<file path="src/rtl/uart_baud_gen.sv">
// UART baud tick generator: fractional oversample divider (rx_tick) and bit tick (tx_tick),
// with divisor changes deferred to bit boundaries so no bit is split between two rates.
module uart_baud_gen #(
    parameter int DIV_W          = 16,
    parameter int FRAC_W         = 4,
    parameter int OVERSAMPLE     = 16,
    parameter int RESET_DIV_INT  = 325,
    parameter int RESET_DIV_FRAC = 8
) (
    input  logic             clk,
    input  logic             reset,
    input  logic             enable,
    input  logic [DIV_W-1:0] div_int,
    input  logic [FRAC_W-1:0] div_frac,
    input  logic             div_load,
    output logic             rx_tick,
    output logic             tx_tick,
    output logic             div_pending,
    output logic             cfg_err,
    output logic [DIV_W-1:0] active_div_int
);

    localparam int OS_W = (OVERSAMPLE > 2) ? $clog2(OVERSAMPLE) : 1;
    localparam logic [OS_W-1:0]   OS_LAST  = OS_W'(OVERSAMPLE - 1);
    localparam logic [DIV_W-1:0]  RST_INT  = DIV_W'(RESET_DIV_INT);
    localparam logic [FRAC_W-1:0] RST_FRAC = FRAC_W'(RESET_DIV_FRAC);

    logic [DIV_W-1:0]  r_rx_cnt;
    logic [OS_W-1:0]   r_os_cnt;
    logic [FRAC_W-1:0] r_frac_acc;
    logic              r_extra;
    logic [DIV_W-1:0]  r_act_int;
    logic [FRAC_W-1:0] r_act_frac;
    logic [DIV_W-1:0]  r_sh_int;
    logic [FRAC_W-1:0] r_sh_frac;
    logic              r_pending;
    logic              r_rx_tick;
    logic              r_tx_tick;
    logic              r_cfg_err;

    logic [DIV_W:0]    w_term_cnt;
    logic              w_term;
    logic              w_bit;
    logic              w_load_ok;
    logic              w_load_bad;
    logic [FRAC_W:0]   w_frac_sum;

    // Period length is active_int + extra; the terminal count is one less than that.
    assign w_term_cnt = {1'b0, r_act_int} + {{DIV_W{1'b0}}, r_extra} - {{DIV_W{1'b0}}, 1'b1};
    assign w_term     = enable && ({1'b0, r_rx_cnt} == w_term_cnt);
    assign w_bit      = w_term && (r_os_cnt == OS_LAST);
    assign w_load_ok  = div_load && (div_int >= DIV_W'(2));
    assign w_load_bad = div_load && (div_int <  DIV_W'(2));
    assign w_frac_sum = {1'b0, r_frac_acc} + {1'b0, r_act_frac};

    always_ff @(posedge clk) begin
        if (reset) begin
            r_rx_cnt   <= '0;
            r_os_cnt   <= '0;
            r_frac_acc <= '0;
            r_extra    <= 1'b0;
            r_act_int  <= RST_INT;
            r_act_frac <= RST_FRAC;
            r_sh_int   <= RST_INT;
            r_sh_frac  <= RST_FRAC;
            r_pending  <= 1'b0;
            r_rx_tick  <= 1'b0;
            r_tx_tick  <= 1'b0;
            r_cfg_err  <= 1'b0;
        end else begin
            r_rx_tick <= w_term;
            r_tx_tick <= w_bit;
            r_cfg_err <= w_load_bad;

            if (!enable) begin
                r_rx_cnt   <= '0;
                r_os_cnt   <= '0;
                r_frac_acc <= '0;
                r_extra    <= 1'b0;
                // A load still waiting for a boundary takes effect as soon as we stop.
                if (r_pending) begin
                    r_act_int  <= r_sh_int;
                    r_act_frac <= r_sh_frac;
                    r_pending  <= 1'b0;
                end
            end else if (w_term) begin
                r_rx_cnt <= '0;
                r_os_cnt <= (r_os_cnt == OS_LAST) ? '0 : r_os_cnt + OS_W'(1);
                if (w_bit && r_pending) begin
                    r_act_int  <= r_sh_int;
                    r_act_frac <= r_sh_frac;
                    r_pending  <= 1'b0;
                    r_frac_acc <= '0;
                    r_extra    <= 1'b0;
                end else begin
                    r_frac_acc <= w_frac_sum[FRAC_W-1:0];
                    r_extra    <= w_frac_sum[FRAC_W];
                end
            end else begin
                r_rx_cnt <= r_rx_cnt + DIV_W'(1);
            end

            // Placed last so a load coinciding with a boundary re-arms the shadow.
            if (w_load_ok) begin
                if (!enable) begin
                    r_act_int  <= div_int;
                    r_act_frac <= div_frac;
                end else begin
                    r_sh_int   <= div_int;
                    r_sh_frac  <= div_frac;
                    r_pending  <= 1'b1;
                end
            end
        end
    end

    assign rx_tick        = r_rx_tick;
    assign tx_tick        = r_tx_tick;
    assign div_pending    = r_pending;
    assign cfg_err        = r_cfg_err;
    assign active_div_int = r_act_int;

endmodule

</file>
<file path="config.mk">
export PLATFORM = asap7
export DESIGN_NAME = uart_baud_gen
export DESIGN_NICKNAME = d
export VERILOG_FILES = /design/src/rtl/uart_baud_gen.sv
export SDC_FILE = /design/constraint.sdc
export NUM_CORES = 1
export LEC_CHECK = 0
export BUFFER_PORTS_ARGS = -buffer_cell BUFx4_ASAP7_75t_R
export CAP_MARGIN = 30
export CORE_ASPECT_RATIO = 1.75
export CORE_MARGIN = 2.5
export CORE_UTILIZATION = 40
export CORNER = TC
export CTS_CLUSTER_DIAMETER = 30
export DETAILED_ROUTE_END_ITERATION = 10
export GPL_TIMING_DRIVEN = 0
export SYNTH_ARGS = -nofsm -noshare
export SYNTH_HDL_FRONTEND = slang
export SYNTH_SLANG_ARGS = --single-unit
</file>
<file path="constraint.sdc">
# times in ps, capacitances in fF
create_clock -name clk -period 540 [get_ports clk]
set_clock_uncertainty 5 [all_clocks]
set_input_delay 27 -clock clk [delete_from_list [all_inputs] [get_ports clk]]
set_output_delay 27 -clock clk [all_outputs]
set_load 2 [all_outputs]
</file>
Word-level counts from Yosys, hierarchy flattened

Cells that the tools add are included.

$add $sub $neg: 5
Magnitude comparators: 2
Equality and inequality tests: 2
Multiplexer cells: 20
Bitwise gates (word level): 1
Reductions and logical operators: 8

Operator list:

| operator              | count |
|---|---|
| $mux 16               | 6 |
| $mux 4                | 8 |
| $add 16x1->17         | 1 |
| $eq 16x17->1          | 1 |
| $sub 17x1->17 const B | 1 |
| $add 16x1->16 const B | 1 |
| $ge 16x2->1 const B   | 1 |
| $lt 16x2->1 const B   | 1 |
| $mux 1                | 6 |
| $add 4x4->5           | 1 |
| $logic_and 1x1->1     | 5 |
| $add 4x1->4 const B   | 1 |
| $eq 4x4->1 const B    | 1 |
| $reduce_or 3->1       | 1 |
| $reduce_and 2->1      | 1 |
| $reduce_or 2->1       | 1 |
| $not 1->1             | 1 |

Bits in registers: 69
Input bits: 24
Output and inout bits: 20
Word-level logic and storage cells: 50

Logic depth before layout (Yosys ltp)

Gate-level depths: netlist of run 1.

Depth after elaboration: 11
Gate-level depth with buffers: 12

Worst setup path before layout of run 1

No wires, ideal clock.

Path kind: reg-to-reg
Start: register r_act_int[1], in the netlist active_div_int[1]
End: register r_act_int[13], in the netlist active_div_int[13]
Library setup time: 20.1 ps
Arrival time: 432.1 ps
Data required time: 514.9 ps
Slack: 82.8 ps
Cell stages (with the launch flop): 12
Buffers on the path: 3
Clock period less this slack: 457.2 ps
Path through: DFFHQNx1 -> AND5x1 -> BUFx6f -> AND5x1 -> XNOR2x2 -> OR3x1 -> OR5x1 -> BUFx3 -> BUFx3 -> OR4x1 -> AOI21x1 -> OA211x2

Word-level cells in the longest chain between the ends: 11

RTL lines:

| what                   | line | RTL |
|---|---|---|
| from (decl)            | 32   | `logic [DIV_W-1:0] r_act_int;` |
| from (signal assigned) | 82   | `r_act_int <= r_sh_int;` |
| from (signal assigned) | 90   | `r_act_int <= r_sh_int;` |
| from (signal assigned) | 106  | `r_act_int <= div_int;` |
| $add 16x1->17 *        | 49   | `assign w_term_cnt = {1'b0, r_act_int} + {{DIV_W{1'b0}}, r_extra} - {{DIV_W{1'b0}}, 1'b1};` |
| $sub 17x1->17 *        | 49   |  |
| $eq 16x17->1 *         | 50   | `assign w_term = enable && ({1'b0, r_rx_cnt} == w_term_cnt);` |
| $logic_and 1x1->1 *    | 50   |  |
| $logic_and 1x1->1      | 51   | `assign w_bit = w_term && (r_os_cnt == OS_LAST);` |
| $logic_and 1x1->1      | 89   | `if (w_bit && r_pending) begin` |
| $mux 16                | 89   |  |
| $mux 16 *              | 86   | `end else if (w_term) begin` |
| $mux 16 *              | 75   | `if (!enable) begin` |
| $mux 16                | 105  | `if (!enable) begin` |
| $mux 16 *              | 104  | `if (w_load_ok) begin` |

Every way passes the cells marked *; elsewhere a longest branch is shown, timed or not.
A chain may end at the register's enable or synchronous reset.

Worst setup path after layout of run 1

Start: register r_act_int[1], in the netlist active_div_int[1]
End: register r_act_int[15], in the netlist active_div_int[15]

The elaborated chain is that of the path after synthesis.

==> impl_metrics.py, run 1 <==
metrics = {
    "clocking": {
        "cts_tree": "built",
        "htree_levels": 3,
        "cts_root_buf": "BUFx4",
        "cts_buffer_depth": 2,
        "postCtsSetupBuffers": 0,
        "clock-sinks": 69,
        "path_clk_slew_ps": 23,
        "cts_buffers": 9,
        "clk-insertion-delay-late_ps": 64,
    },
    "worst_setup_path": {
        "slowest_delay_ps": 77,
        "critPathBufInv": 3,
        "cpLargestDelayFamily": "simple AND/OR/NAND/NOR gates",
        "arrival_ps": 539,
        "crit_path_start": "active_div_int[1]",
        "cp_slowest_cell": "DFFHQNx1",
        "critical_path.endpoint_type": "register",
        "crit_path_frequent_cell": "AND5x1",
        "crit_fanout": 10,
        "worstSetupPathType": "register to register",
        "cp_cell_sequence": "AND5x1 -> BUFx6f -> AND5x1 -> XNOR2x2 -> OR3x1 -> OR5x1 -> BUFx3 -> NOR2x1 -> BUFx2 -> AO32x1 -> AO22x2",
        "required_ps": 587,
        "cp-start-kind": "register",
        "rr_startpoint": "active_div_int[1]",
    },
    "yosys": {
        "synth_cells": 463,
        "synth-compound-area-share_pct": 24.8,
        "synth_top_area_cell": "DFFHQNx1",
        "synthXorXnorAreaFrac_pct": 7.69,
        "synth_area_sq_um": 58.6,
        "synthAdderAreaFrac_pct": 1.05,
        "synth_comb_area_leader": "compound AO/OA/AOI/OAI gates",
        "seq_area_frac_synth_pct": 34.4,
        "synth_area_leaders": "DFFHQNx1 34%, AO21x1 7.0%, XNOR2x2 5.8%",
        "yosysTopAreaCellShare_pct": 34.4,
        "ys_seq_elements": 69,
        "yosys.area_share.simple_pct": 24.0,
        "yosysMostFrequentCell": "DFFHQNx1",
        "syn_avg_cell_area_sq_um": 0.126,
        "synth_fp_nets": 490,
        "ys_top_cells_by_count": "69 x DFFHQNx1, 55 x INVx1, 47 x AO21x1, 27 x AND3x1, 25 x OR3x1",
        "ys_warn_count": 1,
        "synth-async-reset-ratio_pct": 0,
        "ys_types": 35,
        "yosys_most_used_dff": "DFFHQNx1",
    },
    "timing": {
        "setup_viol": 0,
        "max_slew_margin_pct": 74.2,
        "hold_violations": 0,
        "slew_viol_final": 0,
        "tightest_slew_ps": 82.6,
        "tns_ps": 0,
        "whs_ps": 11.3,
        "max_freq_mhz": 2030,
        "min_period_ps": 492,
        "fin_ws_ps": 48.2,
        "rsz0062_at_grt": "false",
        "period_share_pct": 91.1,
    },
    "routing": {
        "wl_per_cell_um": 2.22,
        "vias_per_cell": 6.78,
        "wl_m4_um": 106,
        "m3RoutedLength_um": 828,
        "num_vias": 4429,
        "drc": 0,
        "drt_iter0_markers": 86,
        "totalWireLength_um": 1450,
        "drt_first_pass_iters": 4,
        "ant_nets": 0,
        "drt-m2-wl_um": 464,
    },
    "pwr": {
        "leakage_nw": 59.8,
        "ir_worst_vdd_mv": 1.54,
        "fin_total_pwr_mw": 0.338,
        "powerDensity_mw_per_mm2": 4890,
    },
    "hold_path": {
        "hp-class": "input pin to register",
        "hold_start": "div_frac[3]",
    },
    "global_routing": {
        "grt_pass1_wl_um": 2240,
        "gr-usage-all-layers_pct": 5.95,
        "grt_max_degree": 13,
        "grt_busiest_layer": "M3",
        "grt_overflow": 0,
        "grt.m4_usage_pct": 1.98,
        "grtUsagem2_pct": 10.5,
        "grt.m3_usage_pct": 14.2,
        "grt_pass1_vias": 4305,
    },
    "floorplan": {
        "io_pins": 44,
        "num_rows": 58,
        "dieArea_sq_um": 297,
        "fp.dieH_um": 21.0,
        "coreArea_sq_um": 142,
        "fp.dieW_um": 14.1,
        "start_util_pct": 41.2,
    },
    "cells_and_area": {
        "finalNonFillerCells": 653,
        "num-nets-final": 559,
        "drive_above_1_share_pct": 36.3,
        "synthToLayoutAreaGrowth_pct": 18.0,
        "n_antenna_cell": 0,
    },
    "outcome": {
        "status": "finished, final reports clean",
    },
    "place": {
        "gp_congestion": 0.533,
        "post-place-cells": 620,
        "numPortBuffers": 41,
        "dpl.hpwl_um": 1150,
        "dpl_worst_slack_ps": 45.8,
    },
    "flow_run": {
        "max-cap-violations": 0,
    },
}
## final cells by class
| class | instances | area, sq um |
|---|---|---|
| plain buffers | 29 | 2.36 |
| clock buffers | 12 | 1.40 |
| repair buffers | 58 | 5.42 |
| clock inverters | 4 | 0.350 |
| fillers | 787 | 73.0 |
| well taps | 116 | 3.38 |
| inverters | 55 | 2.41 |
| multi-input cells | 310 | 33.7 |
| flip-flops and latches | 69 | 20.1 |
## through the flow
| stage | util [%] | cell area (sq um) |
|---|---|---|
| detailed placement | 46.5 | 66.1 |
| global placement | 46.5 | 66.1 |
| floorplan | - | 58.6 |
| CTS | 48.6 | 69.1 |
| global route | 48.6 | 69.1 |
| finish | 48.6 | 69.1 |
## layout by cell type, fill, tap and decap left out, types with 9 or more instances in the layout
| cell type | instances |
|---|---|
| DFFHQNx1 | 69 |
| OR2x2 | 16 |
| AND3x1 | 27 |
| OAI21x1 | 13 |
| OR4x1 | 12 |
| OR3x1 | 25 |
| XNOR2x2 | 21 |
| AND4x1 | 10 |
| NAND2x1 | 21 |
| OA21x2 | 9 |
| BUFx4 | 50 |
| AO21x1 | 47 |
| AOI21x1 | 9 |
| NOR2x1 | 14 |
| INVx1 | 55 |
| AND2x2 | 12 |
| OA211x2 | 20 |
| BUFx2 | 42 |
## worst register-to-register path, stage delays in order, from the launching register on
cell      delay [ps]
DFFHQNx1          77
AND5x1            56
BUFx6f            27
AND5x1            46
XNOR2x2           36
OR3x1             36
OR5x1             49
BUFx3             28
NOR2x1            16
BUFx2             36
AO32x1            42
AO22x2            27
## power by group
group / switching, mW / internal [mW]
sequential: 0.00716 / 0.157
clock: 0.0591 / 0.0510
combinational: 0.0298 / 0.0332
total: 0.0961 / 0.242
## layer usage
layer	part of all wire, %	vias to the layer above
M2	32	2403
M1	-	1768
M4	7.3	40
M7	0	-
M6	0	0
M5	3.3	0
M3	57	218
## state kept, by name (all words and copies together), names as in the netlist
name	cells
r_act_frac	4
div_pending	1
r_frac_acc	4
rx_tick	1
r_sh_int	16
r_rx_cnt	16
tx_tick	1
active_div_int	16
r_os_cnt	4
cfg_err	1
r_extra	1
r_sh_frac	4
## logic make-up (layout without fill, tap and decap cells)
family,after synthesis,count (layout)
xor gates and xnor gates,28,28
and+or+nand+nor,151,151
AOI/OAI and AO/OA,128,128
DFF,69,69
buffers and inverters,84,158
adders and majority gates,3,3
## final timing paths
check                       end  slack (ps)  cells after the start
max reg2reg  active_div_int[15]          48                     11
max          active_div_int[15]          48                     11
min                r_sh_frac[3]          11                      3
min reg2reg  active_div_int[14]          54                      1
## what timing repair did
action                    CTS  global route
resized for setup           0             0
hold endpoints to repair   17             0
hold buffers               17             0
No activity file was read; power rests on OpenSTA's default activity.
==> inputs of run 2 (changes only) <==
Settings changed: CTS_CLUSTER_DIAMETER 30 to unset, RECOVER_POWER set to 50.
==> run 2 against run 1 <==
  * Worst setup slack got worse by 17 ps
  * Fmax is 3.4% lower
  * Sequential cell count is the same
  * Total power about the same
  * Critical path type unchanged
  * Largest power group unchanged
==> impl_metrics.py, run 2 (synthesis results as in run 1) <==
metrics = {
    "worst_setup_path": {
        "critical_path.endpoint_type": "register",
        "rr_startpoint": "active_div_int[3]",
        "arrival_ps": 556,
        "rrSetupSlack_ps": 31,
        "crit_fanout": 10,
        "worstSetupPathType": "register to register",
        "crit_path_start": "active_div_int[3]",
        "required_ps": 587,
        "cp-start-kind": "register",
        "reg2reg_depth": 12,
    },
    "cells_and_area": {
        "synthToLayoutAreaGrowth_pct": 17.8,
        "final_area_sq_um": 69.0,
        "finalNonFillerCells": 653,
        "fillers": 791,
        "n_antenna_cell": 0,
        "layout_common_cells": "69 x DFFHQNx1, 55 x INVx1, 50 x BUFx4",
        "multi_input_area_sq_um": 33.7,
        "num-nets-final": 559,
        "seq_area_sq_um": 20.1,
        "final_common_cell": "DFFHQNx1",
        "drive_above_1_share_pct": 36.3,
    },
    "place": {
        "post-place-cells": 620,
        "numPortBuffers": 41,
        "gp_congestion": 0.533,
        "dpl_cell_area_sq_um": 66.1,
        "dpl.hpwl_um": 1150,
        "dpl_worst_slack_ps": 45.8,
    },
    "clocking": {
        "cts_buffers": 9,
        "cts_root_buf": "BUFx4",
        "path_clk_slew_ps": 23,
        "clk-insertion-delay-late_ps": 64,
        "cts_tree": "built",
        "cts_buffer_depth": 2,
        "cts_resized": 0,
        "clock-sinks": 69,
        "htree_levels": 3,
    },
    "pwr": {
        "ir_worst_vdd_mv": 1.54,
        "fin_total_pwr_mw": 0.337,
        "leakage_nw": 59.4,
        "powerDensity_mw_per_mm2": 4890,
    },
    "routing": {
        "drt-m2-wl_um": 465,
        "ant_nets": 0,
        "wl_per_cell_um": 2.22,
        "vias_per_cell": 6.78,
        "top_layer": "M5",
        "drc": 0,
        "num_vias": 4426,
        "wl_m4_um": 105,
        "drt_iter0_markers": 86,
        "totalWireLength_um": 1450,
        "drt_first_pass_iters": 4,
        "m3RoutedLength_um": 829,
    },
    "hold_path": {
        "hold_path_depth": 3,
        "hold_start": "div_frac[3]",
        "hp-class": "input pin to register",
    },
    "floorplan": {
        "dieArea_sq_um": 297,
        "io_pins": 44,
        "fp.dieH_um": 21.0,
        "start_util_pct": 41.2,
        "coreArea_sq_um": 142,
        "fp.dieW_um": 14.1,
        "num_rows": 58,
    },
    "global_routing": {
        "grt_pass1_vias": 4305,
        "grt_max_degree": 13,
        "grt_overflow": 0,
        "grt_pass1_wl_um": 2240,
        "gr-usage-all-layers_pct": 5.95,
    },
    "timing": {
        "setup_viol": 0,
        "slew_viol_final": 0,
        "max_freq_mhz": 1960,
        "tns_ps": 0,
        "fin_ws_ps": 30.9,
        "hold_violations": 0,
        "tightest_slew_ps": 82.6,
        "period_share_pct": 94.3,
        "min_period_ps": 509,
        "max_slew_margin_pct": 74.2,
        "rsz0062_at_grt": "false",
    },
    "flow_run": {
        "max-cap-violations": 0,
    },
    "outcome": {
        "status": "finished, final reports clean",
    },
}
run 2: cell count changes in the layout (fill, tap and decap cells not counted):
cell    change
BUFx6f      -2
BUFx2       +2
run 2: what timing repair did:
action,4_1_cts,5_1_grt
setup buffers,0,0
hold buffers,17,0
hold endpoints to repair,17,0
run 2: cell type report:
cell class                      count  share of cell area [%]
Buffer                             29                    3.21
Clock buffer                       12                    2.03
Clock inverter                      4                   0.507
Inverter                           55                    3.49
Multi-Input combinational cell    310                    48.8
Sequential cell                    69                    29.2
Tap cell                          116                    4.90
Timing Repair Buffer               58                    7.86
run 2: metrics by stage:
step           util [%]  hold WS (ps)
6_report           48.5          11.3
5_1_grt            48.5          8.11
4_1_cts            48.6          9.49
3_5_place_dp       46.5          54.8
3_3_place_gp       46.5          54.4
2_1_floorplan         -          34.4
run 2: power by group:
group          switching (mW)  leakage, nW  internal, mW
combinational          0.0298         41.9        0.0330
clock                  0.0591         2.17        0.0510
sequential            0.00712         15.3         0.157
run 2: metal layers:
metal,up-vias,track usage [%]
M7,-,0
M6,0,0
M5,0,1.73
M4,40,1.98
M3,218,14.2
M2,2400,10.5
M1,1768,-
run 2: path summary, 6_finish.rpt:
kind | endpoint
worst max-delay path | active_div_int[15]
worst min-delay path | r_sh_frac[3]
worst max register to register | active_div_int[15]
worst min register to register | active_div_int[14]
run 2: worst max-delay path, stage by stage, from the launching register on:
cell and delay [ps]:
DFFHQNx1 52, BUFx2 32, AND5x1 49, BUFx2 39, AND4x1 38, XNOR2x2 39, OR5x1 44, OR5x1 48
BUFx3 28, NOR2x1 15, BUFx2 35, AO32x1 40, AO22x2 27
==> inputs of run 3 (changes only) <==
Settings changed: CORE_UTILIZATION 40 to 35.
==> run 3 against run 2 <==
  * Count of clock-buffer cells in the layout up 1
  * Largest power group unchanged
  * First-iteration DRC count up 31%
  * Highest routed layer unchanged
  * Critical endpoint is now active_div_int[13]
  * Utilization down 5.7 points
  * Global-route usage down 0.51 points
==> impl_metrics.py, run 3 (synthesis results as in run 1) <==
metrics = {
    "timing": {
        "tightest_slew_ps": 81.8,
        "tns_ps": 0,
        "max_slew_margin_pct": 74.4,
        "min_period_ps": 509,
        "slew_viol_final": 0,
        "period_share_pct": 94.3,
        "hold_violations": 0,
        "setup_viol": 0,
        "max_freq_mhz": 1960,
        "whs_ps": 11.0,
        "rsz0062_at_grt": "false",
        "fin_ws_ps": 30.7,
    },
    "clocking": {
        "cts_buffers": 9,
        "path_clk_slew_ps": 26,
        "clock-sinks": 69,
        "cts_buffer_depth": 2,
        "postCtsSetupBuffers": 0,
        "cts_tree": "built",
        "htree_levels": 3,
        "cts_root_buf": "BUFx4",
        "clk-insertion-delay-late_ps": 66,
    },
    "global_routing": {
        "gr-usage-all-layers_pct": 5.44,
        "grt_overflow": 0,
        "grt_pass1_vias": 4306,
        "grt_max_degree": 13,
        "grt_pass1_wl_um": 2260,
    },
    "worst_setup_path": {
        "rrSetupSlack_ps": 31,
        "reg2reg_depth": 11,
        "critical_path.endpoint_type": "register",
        "worstSetupPathType": "register to register",
        "rr_startpoint": "active_div_int[1]",
        "crit_fanout": 10,
        "required_ps": 588,
        "reg2reg_to": "active_div_int[13]",
        "cp-start-kind": "register",
        "arrival_ps": 557,
    },
    "routing": {
        "wl_m4_um": 80,
        "num_vias": 4452,
        "drc": 0,
        "ant_nets": 0,
        "drt_iter0_markers": 113,
        "totalWireLength_um": 1460,
        "drt_first_pass_iters": 4,
        "wl_per_cell_um": 2.20,
        "drt-m2-wl_um": 492,
        "m3RoutedLength_um": 844,
        "vias_per_cell": 6.74,
    },
    "cells_and_area": {
        "final_common_cell": "DFFHQNx1",
        "drive_above_1_share_pct": 36.3,
        "synthToLayoutAreaGrowth_pct": 19.0,
        "num-nets-final": 559,
        "final_util_pct": 42.8,
        "n_antenna_cell": 0,
        "layout_common_cells": "69 x DFFHQNx1, 55 x INVx1, 50 x BUFx4",
    },
    "floorplan": {
        "fp.dieH_um": 22.1,
        "io_pins": 44,
        "fp.dieW_um": 14.8,
        "coreArea_sq_um": 163,
        "start_util_pct": 36.0,
        "num_rows": 62,
        "dieArea_sq_um": 327,
    },
    "pwr": {
        "pwr-share-comb_pct": 17.4,
        "p_switching_mw": 0.0961,
        "seqPwrFrac_pct": 45.6,
        "switching_share_pct": 26.6,
        "p_clk_share_pct": 37.0,
        "leakage_nw": 60.2,
        "powerDensity_mw_per_mm2": 5180,
        "ir_worst_vdd_mv": 1.45,
        "p_int_mw": 0.265,
        "fin_total_pwr_mw": 0.361,
    },
    "place": {
        "dpl.hpwl_um": 1160,
        "numPortBuffers": 41,
        "gp_congestion": 0.535,
        "dpl_worst_slack_ps": 47.4,
    },
    "flow_run": {
        "max-cap-violations": 0,
    },
    "outcome": {
        "status": "finished, final reports clean",
    },
    "hold_path": {
        "timing.hold.worst_endpoint": "r_sh_int[8]",
        "hold_start": "div_int[8]",
        "hold_path_depth": 3,
        "hp-class": "input pin to register",
    },
}
## run 3: critical path: stages, from the launching register on
cell      delay (ps)
DFFHQNx1          80
AND5x1            54
BUFx2             40
AND4x1            38
XNOR2x2           39
OR5x1             45
OR5x1             48
BUFx3             27
BUFx3             32
OR4x1             43
AOI21x1           12
OA211x2           28
## run 3: how the worst max path moves through the flow
stage	endpoint	slack [ps]	start
final	active_div_int[13]	31	active_div_int[1]
after global routing	active_div_int[13]	23	active_div_int[1]
after CTS	active_div_int[13]	48	active_div_int[1]
after detailed placement	active_div_int[15]	47	active_div_int[1]
after global placement	active_div_int[15]	51	active_div_int[1]
after floorplan	active_div_int[13]	83	active_div_int[1]
## run 3: cell type report
| type | instances | area (sq um) |
|---|---|---|
| Fill cell | 817 | 93.0 |
| Tap cell | 124 | 3.62 |
| Clock inverter | 3 | 0.248 |
| Inverter | 55 | 2.41 |
| Timing Repair Buffer | 58 | 5.42 |
| Buffer | 29 | 2.22 |
| Sequential cell | 69 | 20.1 |
| Clock buffer | 13 | 1.98 |
| Multi-Input combinational cell | 310 | 33.7 |
## run 3: stage by stage
stage | instance area [sq um] | cells
6_report | 69.7 | 661
5_1_grt | 69.7 | 661
4_1_cts | 69.8 | 661
3_5_place_dp | 66.4 | 628
3_3_place_gp | 66.4 | 628
2_1_floorplan | 58.6 | 463
## run 3: repair_timing
| action | in CTS | in global routing |
|---|---|---|
| hold endpoints to repair | 19 | 0 |
| gates resized for setup | 0 | 0 |
| hold buffers | 17 | 0 |
| setup endpoints to repair | 0 | 0 |
## run 3: power by group through the flow
stage                     logic [mW]  registers [mW]  clock network (mW)
after floorplan               0.0448           0.170                   0
after global placement        0.0606           0.171                   0
after detailed placement      0.0609           0.171                   0
after CTS                     0.0632           0.165               0.135
after global routing          0.0656           0.165               0.140
final                         0.0628           0.165               0.134
## run 3: routing by layer
| metal | up-vias | part of all wire (%) | GRT usage [%] |
|---|---|---|---|
| M7 | - | 0 | 0 |
| M4 | 38 | 5.5 | 1.45 |
| M2 | 2470 | 34 | 9.48 |
| M5 | 0 | 2.7 | 1.75 |
| M3 | 177 | 58 | 13.2 |
| M6 | 0 | 0 | 0 |
| M1 | 1767 | - | - |
